--- config.mk ---
export PLATFORM = ihp-sg13g2
export DESIGN_NAME = muladd_vec
export DESIGN_NICKNAME = d
export VERILOG_FILES = /design/src/rtl/muladd_vec.sv
export SDC_FILE = /design/constraint.sdc
export NUM_CORES = 1
export LEC_CHECK = 0
export BUFFER_PORTS_ARGS = -buffer_cell sg13g2_buf_2
export CAP_MARGIN = 30
export CORE_MARGIN = 25
export CORE_UTILIZATION = 55
export CTS_CLUSTER_SIZE = 5
export DETAILED_ROUTE_END_ITERATION = 12
export PLACE_DENSITY = 0.76
export SYNTH_ARGS = -nofsm -noshare
export SYNTH_HDL_FRONTEND = slang
export SYNTH_SLANG_ARGS = --single-unit
--- constraint.sdc ---
create_clock -name clock -period 1.7 [get_ports clock]
set_input_delay 0.17 -clock clock [delete_from_list [all_inputs] [get_ports clock]]
set_output_delay 0.17 -clock clock [all_outputs]
set_load 0.01 [all_outputs]
--- src/rtl/muladd_vec.sv ---
// rtl/muladd_vec.sv - pipelined multi-lane unsigned multiply-add / multiply-accumulate unit
//
// Ports:
//   clock, reset        rising-edge clock, synchronous active-high reset
//   in_valid/in_ready   input beat handshake (in_ready = not stalled)
//   mode, acc_clear     per-beat operation select, travels with the beat
//   a, b, c             LANES packed operands, lane i at [i*WIDTH +: WIDTH]
//   out_valid/out_ready result beat handshake
//   y                   LANES packed results, registered
module muladd_vec #(
   parameter int WIDTH  = 8,
   parameter int LANES  = 4,
   parameter int STAGES = 2
) (
   input  logic                     clock,
   input  logic                     reset,
   input  logic                     in_valid,
   output logic                     in_ready,
   input  logic [1:0]               mode,
   input  logic                     acc_clear,
   input  logic [LANES*WIDTH-1:0]   a,
   input  logic [LANES*WIDTH-1:0]   b,
   input  logic [LANES*WIDTH-1:0]   c,
   output logic                     out_valid,
   input  logic                     out_ready,
   output logic [LANES*WIDTH-1:0]   y
);

   localparam int VW = LANES * WIDTH;
   localparam int LS = STAGES - 1;

   logic stall;

   // The whole pipeline freezes only when a finished beat cannot leave.
   assign stall    = out_valid & ~out_ready;
   assign in_ready = ~stall;

   // Products are formed at capture; only the accumulator add is deferred
   // to the final stage so back-to-back accumulate beats chain correctly.
   logic [VW-1:0] in_prod;
   logic [1:0]    in_mode;

   always_comb begin
      in_prod = '0;
      for (int i = 0; i < LANES; i++) begin
         in_prod[i*WIDTH +: WIDTH] = a[i*WIDTH +: WIDTH] * b[i*WIDTH +: WIDTH];
      end
   end

   assign in_mode = (mode == 2'b11) ? 2'b00 : mode;

   // Stage 0 is the capture register; stage STAGES-1 feeds the output register.
   logic          st_valid [STAGES];
   logic [1:0]    st_mode  [STAGES];
   logic          st_clr   [STAGES];
   logic [VW-1:0] st_prod  [STAGES];
   logic [VW-1:0] st_c     [STAGES];

   always_ff @(posedge clock) begin
      if (reset) begin
         for (int s = 0; s < STAGES; s++) begin
            st_valid[s] <= 1'b0;
         end
      end else if (!stall) begin
         st_valid[0] <= in_valid;
         st_mode[0]  <= in_mode;
         st_clr[0]   <= acc_clear;
         st_prod[0]  <= in_prod;
         st_c[0]     <= c;
         for (int s = 1; s < STAGES; s++) begin
            st_valid[s] <= st_valid[s-1];
            st_mode[s]  <= st_mode[s-1];
            st_clr[s]   <= st_clr[s-1];
            st_prod[s]  <= st_prod[s-1];
            st_c[s]     <= st_c[s-1];
         end
      end
   end

   logic [VW-1:0] acc;
   logic [VW-1:0] acc_next;
   logic [VW-1:0] y_next;

   always_comb begin
      y_next   = '0;
      acc_next = acc;
      for (int i = 0; i < LANES; i++) begin
         case (st_mode[LS])
            2'b01: begin
               acc_next[i*WIDTH +: WIDTH] =
                  (st_clr[LS] ? {WIDTH{1'b0}} : acc[i*WIDTH +: WIDTH])
                  + st_prod[LS][i*WIDTH +: WIDTH];
               y_next[i*WIDTH +: WIDTH] = acc_next[i*WIDTH +: WIDTH];
            end
            2'b10: begin
               y_next[i*WIDTH +: WIDTH] = st_prod[LS][i*WIDTH +: WIDTH];
            end
            default: begin
               y_next[i*WIDTH +: WIDTH] = st_prod[LS][i*WIDTH +: WIDTH]
                                          + st_c[LS][i*WIDTH +: WIDTH];
            end
         endcase
      end
   end

   // y and the accumulators only move when a real beat enters the output
   // register; bubbles advance out_valid but leave both untouched.
   always_ff @(posedge clock) begin
      if (reset) begin
         out_valid <= 1'b0;
         y         <= '0;
         acc       <= '0;
      end else if (!stall) begin
         out_valid <= st_valid[LS];
         if (st_valid[LS]) begin
            y   <= y_next;
            acc <= acc_next;
         end
      end
   end

endmodule
# Yosys cells after proc, flatten, opt, wreduce, memory -nomap -nowiden
# Memories as Yosys holds them, arrays and structs flattened.
# Cells that the tools add are included.
[classes]
n_addsub = 8
n_mul = 4
n_eq_ne = 3
mux = 16
bitwise = 5
n_reduce_logical = 2
[ops]
columns = ["cell", "n"]
rows = [
  ["$add 8x8->8", 8],
  ["$pmux 8 s2", 4],
  ["$mul 8x8->8", 4],
  ["$mux 8", 4],
  ["$mux 1", 7],
  ["$eq 2x2->1 const B", 2],
  ["$reduce_and 3->1", 1],
  ["$eq 2x1->1 const B", 1],
  ["$mux 2", 1],
  ["$not 1->1", 2],
  ["$or 1x1->1", 2],
  ["$reduce_and 2->1", 1],
  ["$and 1x1->1", 1],
]
[word_totals]
ff_bits = 65
ramBits = 136
input_bits = 103
out_inout_bits = 34
wordCells = 46
mem_count = 5
[memory_table]
columns = ["name", "depth", "width", "read_ports", "rd_clocked_by_memory_dff", "wr", "line_no", "text"]
rows = [
  ["st_c", 2, 32, 2, 0, 2, "57", "logic [VW-1:0] st_c [STAGES];"],
  ["st_prod", 2, 32, 2, 0, 2, "56", "logic [VW-1:0] st_prod [STAGES];"],
  ["st_mode", 2, 2, 2, 0, 2, "54", "logic [1:0] st_mode [STAGES];"],
  ["st_clr", 2, 1, 2, 0, 2, "55", "logic st_clr [STAGES];"],
  ["st_valid", 2, 1, 2, 0, 2, "53", "logic st_valid [STAGES];"],
]

# Longest topological paths before layout
# Gate-level depths: netlist of the first run.
[depth]
ltp_word = 6
ltp_mapped = 13

# Worst setup path after synthesis of the first run
# Ideal clock, no wire load.
[synth_path]
path_kind = "input to register"
start = "in a[18]"
end = "mem st_prod[0][23] in the netlist's numbering"
setup_ns = 0.128
arrival_time_ns = 1.562
required_time_ns = 1.572
slack_ns = 0.010
cell_stages = 12
path_cell_list = "buf_2 and2_1 buf_1 xor2_1 xnor2_1 o21ai_1 a221oi_1 xnor2_1 nor4_2 a21oi_1 xnor2_1 o21ai_1"
[synth_lines]
columns = ["element", "line_no", "text"]
rows = [
  ["start: declaration", "21", "input logic [LANES*WIDTH-1:0] a,"],
  ["end: declaration", "56", ""],
]

==> results of run 1 <==
cell families (layout without fill, tap and decap cells):
| logic type | count (synthesis) | count (layout) |
|---|---|---|
| simple gates | 784 | 784 |
| compound gates | 421 | 421 |
| buf+inv | 280 | 545 |
| xor+xnor | 243 | 243 |
| flops | 201 | 201 |
| mux | 106 | 106 |
| other cells | 1 | 201 |
state kept, by name, indices dropped and copies added, names as in the netlist:
signal and flops:
st_c 64, st_prod 64, acc 32, y 32, st_mode 4, st_clr 2, st_valid 2, out_valid 1
cell usage in the layout, fill, tap and decap left out, types with 2 or more instances in the layout:
master,count
o21ai_1,207
buf_8,16
dfrbpq_1,183
nor3_2,8
nand4_1,29
nand2b_1,33
a221oi_1,28
or4_1,5
nand3b_1,7
a22oi_1,55
nor3_1,43
a21oi_2,11
buf_2,165
and3_1,9
a21o_1,29
nand2_2,4
buf_4,3
nor2_2,2
buf_1,266
tiehi,201
nor4_2,5
xor2_1,60
buf_16,48
nor2_1,140
nor4_1,7
dfrbpq_2,18
mux2_1,106
nor2b_1,30
xnor2_1,183
or3_1,3
a21oi_1,90
inv_1,45
or2_1,29
and2_1,56
nand2_1,321
nand3_1,52
routing by layer:
| metal | up-vias | track usage [%] |
|---|---|---|
| Metal3 | 449 | 15.1 |
| Metal2 | 6477 | 24.2 |
| Metal4 | 2 | 0.302 |
| Metal1 | 7677 | - |
| Metal5 | - | 0 |
per-stage QoR:
| stage | setup TNS, ns | cell area, sq um | power [mW] | hold slack (ns) | worst slack [ns] |
|---|---|---|---|---|---|
| floorplan | 0 | 29700 | 10.9 | 0.262 | 0.00960 |
| global placement | 0 | 31000 | 11.8 | 0.273 | 0.00337 |
| detailed placement | -0.291 | 31000 | 12.0 | 0.279 | -0.0778 |
| CTS | -0.00723 | 33500 | 18.3 | 0.0166 | -0.00723 |
| global route | -0.833 | 33900 | 19.2 | 0.00566 | -0.123 |
| finish | -0.0125 | 33900 | 18.4 | 0.0387 | -0.0125 |
final cells by class:
class | instances | share of cell area [%]
inverter | 45 | 0.728
tie | 201 | 4.30
clock inverter | 1 | 0.0161
timing repair buffer | 441 | 10.7
clock buffer | 58 | 7.12
multi-input combinational | 1554 | 48.0
sequential | 201 | 29.1
how the worst max path moves through the flow:
| stage | cells past startpoint | start | endpoint |
|---|---|---|---|
| 6_report | 11 | st_prod[0][32] | y[5] |
| 5_1_grt | 11 | st_c[0][49] | y[22] |
| 4_1_cts | 11 | st_prod[0][48] | acc[23] |
| 3_5_place_dp | 12 | a[26] | st_prod[0][31] |
| 3_3_place_gp | 12 | b[18] | st_prod[0][23] |
| 2_1_floorplan | 12 | a[18] | st_prod[0][23] |
timing repair:
item / in CTS / in global routing
hold endpoints to repair: 1 / 0
setup endpoints to repair: 8 / 19
hold buffers: 1 / 0
resized for setup: 4 / 52
pin swaps: 7 / 56
setup buffers: 3 / 24
critical path: cells and delay by family, from the launching register on:
family                 cells  cell delay (ns)
AO/OA/AOI/OAI              6             0.77
AND/OR/NAND/NOR            2             0.17
buffers and inverters      1             0.12
XOR/XNOR                   2             0.32
flip-flops                 1             0.21
power breakdown:
group	switching [mW]	internal, mW
Combinational	2.31	1.96
Clock	1.75	4.50
Sequential	0.496	7.39
==> results.py, run 1 <==
metrics = {
    "outcome": {
        "status": "finished, violations left",
        "violations": "setup timing",
    },
    "synthesis": {
        "yosys.area_share.simple_pct": 22.9,
        "synth_cells": 2036,
        "synth_compound_area_share_pct": 14.8,
        "synth.area.top_cells": "dfrbpq_1, xnor2_1, nand2_1, mux2_1, o21ai_1",
        "muxShareOfSynthArea_pct": 6.80,
        "synth_most_common_cell": "nand2_1",
        "syn_avg_cell_area_sq_um": 13.9,
        "synth_xor_area_share_pct": 12.5,
        "ys_warn_count": 1,
        "synth-seq-cells": 201,
        "synth_top_area_share_pct": 34.8,
        "syn_area_sq_um": 28300,
        "synth_comb_area_leader": "simple AND/OR/NAND/NOR gates",
        "synth_top_cell_by_area": "dfrbpq_1",
        "netlist-cell-type-count": 33,
        "synth_top_flop_cell": "dfrbpq_1",
        "seq_area_frac_synth_pct": 34.8,
        "synth_common_cells": "nand2_1, o21ai_1, dfrbpq_1",
    },
    "final_layout": {
        "finalNetCount": 2597,
        "syn2layout_area_growth_pct": 19.8,
        "regArea_sq_um": 9880,
        "final_util_pct": 67.2,
        "multi_input_area_sq_um": 16300,
        "fin_cells": 2501,
        "antenna_cells": 0,
        "drive_gt1_share_pct": 11.3,
        "fillCellCount": 2485,
    },
    "placed_design": {
        "place.gp.congestion": 0.552,
        "io_buffer_count": 136,
        "placed_cells": 2414,
        "dp_hpwl_um": 45600,
    },
    "timing": {
        "min_period_ns": 1.71,
        "max_clock_freq_mhz": 584,
        "fin_crit_sh_pct": 101,
        "fin_skew_ns": 0.0132,
        "final.setup.worst_slack_ns": -0.0125,
        "worst_pin_slew_ns": 0.321,
        "rsz0062_at_grt": "true",
        "setup_viol": 1,
        "max_slew_margin_pct": 87.2,
        "maxSlewViolCount": 0,
        "final_hold_viol_count": 0,
        "drv_fanout": 0,
    },
    "global_routing": {
        "grt_max_degree": 9,
        "grt_pass1_vias": 14400,
        "overflow": 0,
        "grt_antenna_before_repair": 0,
        "grt_use_total_pct": 9.66,
        "grt_pass1_wl_um": 90400,
    },
    "setup_path": {
        "crit_slowest_cell": "dfrbpq_2",
        "regToRegEndpoint": "y[5]",
        "worst-endpoint-required_ns": 1.89,
        "endpoint_kind": "flip-flop",
        "crit_arrival_ns": 1.90,
        "reg2reg_slack_ns": -0.01,
        "worstSetupPathType": "flip-flop to flip-flop",
        "worstPathMaxFanout": 5,
        "r2r_cells": 11,
        "start_kind": "flip-flop",
        "timing.rr.start": "st_prod[0][32]",
        "crit_chain": "a21oi_2 > o21ai_1 > a221oi_1 > o21ai_1 > buf_2 > a21oi_2 > xor2_1 > a221oi_1 > xor2_1 > nor2_1 > nor3_1",
        "critPathMaxStageDelay_ns": 0.21,
    },
    "min_path": {
        "min_path_type": "input pin to flip-flop",
        "whs_path_depth": 3,
        "whs_endpoint": "st_valid[0][0]",
        "min_from": "in_valid",
    },
    "route": {
        "drtAntennaViolNets": 0,
        "drtIter0Drc": 904,
        "metal2Wirelength_um": 30500,
        "top_layer": "Metal5",
        "drcViolationCount": 0,
        "via_per_inst": 5.84,
        "drt_pre_antenna_iters": 5,
        "vias": 14600,
        "dr_wl_metal4_um": 3030,
        "wl_metal3_um": 25000,
        "drt_wl_total_um": 58500,
        "routedWlPerCell_um": 23.4,
    },
    "clock_network": {
        "clk_pin_slew_ns": 0.02,
        "clk_path_buf_depth": 3,
        "worstSkewPairLatency_ns": 0.32,
        "cts_tree": "built",
        "cts_buffers": 50,
        "htree_num_levels": 3,
        "cts_root_buf": "buf_8",
        "clock-sinks": 201,
    },
    "die": {
        "design.die.area_sq_um": 76600,
        "boundaryPins": 137,
        "num_rows": 59,
        "well_tap_count": 0,
        "core_area_sq_um": 50400,
        "die_w_um": 277,
        "die-height_um": 277,
        "start_util_pct": 56.1,
    },
    "pwr": {
        "p_per_area_nw_per_um2": 543,
        "p_leak_nw": 1250,
        "ir_worst_vdd_mv": 21.5,
    },
    "run": {
        "maxCapViolCount": 0,
    },
}
Power figures use the tool's default switching activity.
==> run 2: changes to the inputs <==
MAX_ROUTING_LAYER = Metal4   (was unset)
==> run 2 against run 1 <==
  * The flow still finishes with violations (setup timing)
  * Wire length about the same
  * Clock skew rose by 0.00067 ns
  * First-iteration DRC count fell by 2.5%
  * Power about the same
  * Critical endpoint unchanged
  * Highest routed layer is now Metal4
==> results.py, run 2 (synthesis gave the netlist of run 1 again) <==
metrics = {
    "die": {
        "num_rows": 59,
        "core_area_sq_um": 50400,
        "boundaryPins": 137,
        "design.die.area_sq_um": 76600,
        "well_tap_count": 0,
        "die-height_um": 277,
        "die_w_um": 277,
        "start_util_pct": 56.1,
    },
    "final_layout": {
        "final_cell_mix": "nand2_1, buf_1, o21ai_1, tiehi",
        "reg_top3": "st_c: 64 flops, st_prod: 64 flops",
        "fin_cells": 2498,
        "fillCellCount": 2487,
        "layout_commonest_cell": "nand2_1",
        "syn2layout_area_growth_pct": 19.7,
        "drive_gt1_share_pct": 11.2,
        "regArea_sq_um": 9880,
        "multi_input_area_sq_um": 16300,
        "final_util_pct": 67.2,
        "finalNetCount": 2594,
        "antenna_cells": 0,
    },
    "pwr": {
        "sw_frac_of_total_pct": 24.8,
        "p_per_area_nw_per_um2": 544,
        "p_leak_nw": 1250,
        "p_clk_share_pct": 34.0,
        "ir_worst_vdd_mv": 21.5,
        "p_switching_mw": 4.56,
        "seqPwrFrac_pct": 42.8,
        "pwr-share-comb_pct": 23.2,
        "p_int_mw": 13.8,
    },
    "route": {
        "drt_wl_total_um": 58600,
        "vias": 14600,
        "drcViolationCount": 0,
        "drtIter0Drc": 881,
        "via_per_inst": 5.83,
        "drtAntennaViolNets": 0,
        "drt_pre_antenna_iters": 5,
        "routedWlPerCell_um": 23.4,
    },
    "global_routing": {
        "grt_max_degree": 9,
        "grt_antenna_before_repair": 0,
        "grt_pass1_wl_um": 90700,
        "overflow": 0,
        "grt_pass1_vias": 14500,
        "grt_use_total_pct": 13.4,
    },
    "setup_path": {
        "endpoint_kind": "flip-flop",
        "reg2reg_slack_ns": -0.02,
        "r2r_cells": 11,
        "worstPathMaxFanout": 5,
        "worst-endpoint-required_ns": 1.89,
        "crit_arrival_ns": 1.90,
        "worstSetupPathType": "flip-flop to flip-flop",
        "regToRegEndpoint": "y[5]",
        "start_kind": "flip-flop",
        "timing.rr.start": "st_prod[0][32]",
    },
    "timing": {
        "fin_skew_ns": 0.0139,
        "setup_tns_ns": -0.0182,
        "worst_pin_slew_ns": 0.311,
        "final_hold_viol_count": 0,
        "final.setup.worst_slack_ns": -0.0182,
        "rsz0062_at_grt": "true",
        "max_clock_freq_mhz": 582,
        "setup_viol": 1,
        "maxSlewViolCount": 0,
        "min_period_ns": 1.72,
        "max_slew_margin_pct": 87.6,
        "fin_crit_sh_pct": 101,
        "holdWs_ns": 0.0388,
        "drv_fanout": 0,
    },
    "run": {
        "maxCapViolCount": 0,
    },
    "clock_network": {
        "clk_pin_slew_ns": 0.02,
        "clock-sinks": 201,
        "worstSkewPairLatency_ns": 0.32,
        "cts_buffers": 50,
        "htree_num_levels": 3,
        "clk_path_buf_depth": 3,
        "cts_root_buf": "buf_8",
        "cts_tree": "built",
    },
    "min_path": {
        "whs_endpoint": "st_valid[0][0]",
        "min_path_type": "input pin to flip-flop",
        "whs_path_depth": 3,
        "min_from": "in_valid",
    },
    "outcome": {
        "status": "finished, violations left",
        "violations": "setup timing",
    },
    "placed_design": {
        "place.gp.congestion": 0.689,
        "dp_hpwl_um": 45600,
        "placed_cells": 2414,
        "io_buffer_count": 136,
        "place_ws_ns": -0.0778,
    },
}
-- run 2: how the worst max path moves through the flow --
stage / slack (ns) / from / depth (start not counted) / endpoint
3_3_place_gp: 0.003 / b[18] / 12 / st_prod[0][23]
4_1_cts: -0.007 / st_prod[0][48] / 11 / acc[23]
6_report: -0.02 / st_prod[0][32] / 11 / y[5]
3_5_place_dp: -0.08 / a[26] / 12 / st_prod[0][31]
5_1_grt: -0.12 / st_c[0][49] / 11 / y[22]
2_1_floorplan: 0.01 / a[18] / 12 / st_prod[0][23]
-- run 2: routing by layer --
layer   wire (um)  global-route usage (%)  up-vias
Metal1          -                       -     7674
Metal2      30500                    24.2     6423
Metal3      25100                    15.1      474
Metal4       3000                   0.302        0
Metal5          0                       -        -
-- run 2: area by class of cell --
class                   count  area share [%]
repair buffers            438            10.6
tie cells                 201            4.31
clock buffers              58            7.13
flip-flops and latches    201            29.2
multi-input cells        1554            48.0
inverters                  45           0.729
clock inverters             1          0.0161
-- run 2: worst max-delay path, stage by stage (launching register included) --
cell and delay (ns):
dfrbpq_2 0.21, a21oi_2 0.08, o21ai_1 0.14, a221oi_1 0.14
o21ai_1 0.16, buf_2 0.12, a21oi_2 0.07, xor2_1 0.11
a221oi_1 0.18, xor2_1 0.22, nor2_1 0.07, nor3_1 0.10
-- run 2: per-stage QoR --
stage	total power, mW	area, sq um
2_1_floorplan	10.9	29700
3_3_place_gp	11.8	31000
4_1_cts	18.3	33500
6_report	18.4	33900
3_5_place_dp	12.0	31000
5_1_grt	19.2	33900
-- run 2: power groups by stage --
stage	Sequential (mW)	Combinational [mW]	Clock, mW
after floorplan	7.57	3.29	0
after global placement	7.88	3.94	0
after detailed placement	7.91	4.08	0
after CTS	7.88	4.13	6.28
after global routing	7.97	4.71	6.49
final	7.89	4.27	6.25
-- run 2: repair_timing --
action | CTS | global route
hold buffers | 1 | 0
gates resized for setup | 4 | 49
endpoints found under the hold margin | 1 | 0
setup buffers | 3 | 21
pin swaps | 7 | 58
cloned | 0 | 0
endpoints found under the setup margin | 8 | 19
==> run 3: changes to the inputs <==
TNS_END_PERCENT = 20   (was unset)
==> run 3 against run 2 <==
  * Global-route usage hardly changed
  * Core utilization is 0.37 points lower
  * Critical endpoint is now y[15]
  * Largest power group unchanged
  * Sequential share of layout area is 0.11 points higher
  * Clock-buffer cell count stayed put
  * Via count is 0.98% lower
  * The flow still finishes with violations (setup timing)
  * Critical path type unchanged
==> results.py, run 3 (synthesis gave the netlist of run 1 again) <==
metrics = {
    "outcome": {
        "status": "finished, violations left",
        "violations": "setup timing",
    },
    "pwr": {
        "p_per_area_nw_per_um2": 544,
        "p_leak_nw": 1260,
        "finalPower_mw": 18.3,
        "ir_worst_vdd_mv": 21.3,
    },
    "timing": {
        "min_period_ns": 1.71,
        "maxSlewViolCount": 0,
        "setup_viol": 2,
        "fin_skew_ns": 0.0144,
        "rsz0062_at_grt": "true",
        "worst_pin_slew_ns": 0.317,
        "max_clock_freq_mhz": 583,
        "drv_fanout": 0,
        "final_hold_viol_count": 0,
        "max_slew_margin_pct": 87.4,
        "holdWs_ns": 0.0379,
        "setup_tns_ns": -0.0283,
        "final.setup.worst_slack_ns": -0.0143,
        "fin_crit_sh_pct": 101,
    },
    "die": {
        "core_area_sq_um": 50400,
        "die_w_um": 277,
        "well_tap_count": 0,
        "start_util_pct": 56.1,
        "num_rows": 59,
        "die-height_um": 277,
        "design.die.area_sq_um": 76600,
        "boundaryPins": 137,
    },
    "setup_path": {
        "worstSetupPathType": "flip-flop to flip-flop",
        "worst-endpoint-required_ns": 1.89,
        "worstPathMaxFanout": 5,
        "start_kind": "flip-flop",
        "endpoint_kind": "flip-flop",
        "crit_arrival_ns": 1.90,
    },
    "global_routing": {
        "grt_pass1_vias": 14500,
        "grt_antenna_before_repair": 0,
        "grt_max_degree": 9,
        "overflow": 0,
        "grt_pass1_wl_um": 90600,
        "grt_use_total_pct": 13.3,
    },
    "clock_network": {
        "clk_pin_slew_ns": 0.02,
        "cts_root_buf": "buf_8",
        "cts_buffers": 50,
        "htree_num_levels": 3,
        "cts_tree": "built",
        "clk_path_buf_depth": 3,
        "clock-sinks": 201,
        "worstSkewPairLatency_ns": 0.32,
    },
    "min_path": {
        "min_path_type": "input pin to flip-flop",
    },
    "route": {
        "drt_pre_antenna_iters": 5,
        "drt_wl_total_um": 57800,
        "drtAntennaViolNets": 0,
        "vias": 14400,
        "drtIter0Drc": 928,
        "via_per_inst": 5.81,
        "drcViolationCount": 0,
        "routedWlPerCell_um": 23.3,
    },
    "final_layout": {
        "antenna_cells": 0,
        "final_cell_mix": "nand2_1, buf_1, o21ai_1, tiehi, dfrbpq_1",
        "finalNetCount": 2578,
        "layout_commonest_cell": "nand2_1",
        "fillCellCount": 2513,
        "multi_input_area_sq_um": 16200,
        "drive_gt1_share_pct": 10.6,
        "regArea_sq_um": 9860,
        "reg_top3": "st_c: 64 flops, st_prod: 64 flops",
        "syn2layout_area_growth_pct": 19.0,
    },
    "placed_design": {
        "io_buffer_count": 136,
        "place.gp.congestion": 0.689,
        "dp_hpwl_um": 45600,
        "place_ws_ns": -0.0778,
    },
    "run": {
        "maxCapViolCount": 0,
    },
}
run 3: cell count changes in the layout (fill, tap and decap cells not counted), moves of 2 or more:
cell | previous run | this run
buf_1 | 264 | 252
dfrbpq_1 | 183 | 192
dfrbpq_2 | 18 | 9
buf_2 | 164 | 160
nor3_1 | 43 | 46
nor3_2 | 8 | 5
buf_4 | 3 | 5
buf_8 | 16 | 14
run 3: critical path, cell delays in order, from the launching register on:
cell,delay [ns]
dfrbpq_1,0.21
a21o_1,0.14
a221oi_1,0.19
o21ai_1,0.14
a221oi_1,0.24
nor3_1,0.09
nor3_1,0.13
xnor2_1,0.16
nand3_1,0.11
a21oi_1,0.09
nand3b_1,0.09
run 3: worst paths after layout:
| kind | cells after the start | endpoint | start | slack [ns] |
|---|---|---|---|---|
| worst max-delay path | 10 | y[15] | st_prod[0][40] | -0.01 |
| worst min-delay path | 3 | st_valid[0][0] | in_valid | 0.04 |
| worst max register to register | 10 | y[15] | st_prod[0][40] | -0.01 |
| worst min register to register | 2 | st_prod[0][62] | st_prod[0][30] | 0.28 |
run 3: layer usage:
metal   track usage [%]  routed length [um]  vias up
Metal3             15.1               24900      414
Metal5                -                   0        -
Metal2             24.2               30100     6369
Metal4            0.302                2740        0
Metal1                -                   -     7645
run 3: stage by stage:
| stage | utilization (%) | area, sq um | cells |
|---|---|---|---|
| 4_1_cts | 66.4 | 33500 | 2475 |
| 3_3_place_gp | 61.6 | 31000 | 2414 |
| 2_1_floorplan | - | 29700 | 2236 |
| 5_1_grt | 66.8 | 33700 | 2482 |
| 6_report | 66.8 | 33700 | 2482 |
| 3_5_place_dp | 61.6 | 31000 | 2414 |
run 3: repair_timing:
action | 4_1_cts | 5_1_grt
resized for setup | 4 | 31
hold buffers | 1 | 0
pin swaps | 9 | 35
setup endpoints to repair | 8 | 19
setup buffers | 1 | 7
hold endpoints to repair | 1 | 0
run 3: area by class of cell:
cell class / count / area share, %
Clock buffer: 58 / 7.17
Sequential cell: 201 / 29.3
Multi-Input combinational cell: 1554 / 48.2
Tie cell: 201 / 4.33
Inverter: 45 / 0.727
Timing Repair Buffer: 422 / 10.3
Clock inverter: 1 / 0.0162
run 3: power breakdown:
group / internal (mW) / total, mW / switching [mW]
clock: 4.50 / 6.25 / 1.75
sequential: 7.39 / 7.87 / 0.488
combinational: 1.92 / 4.20 / 2.28
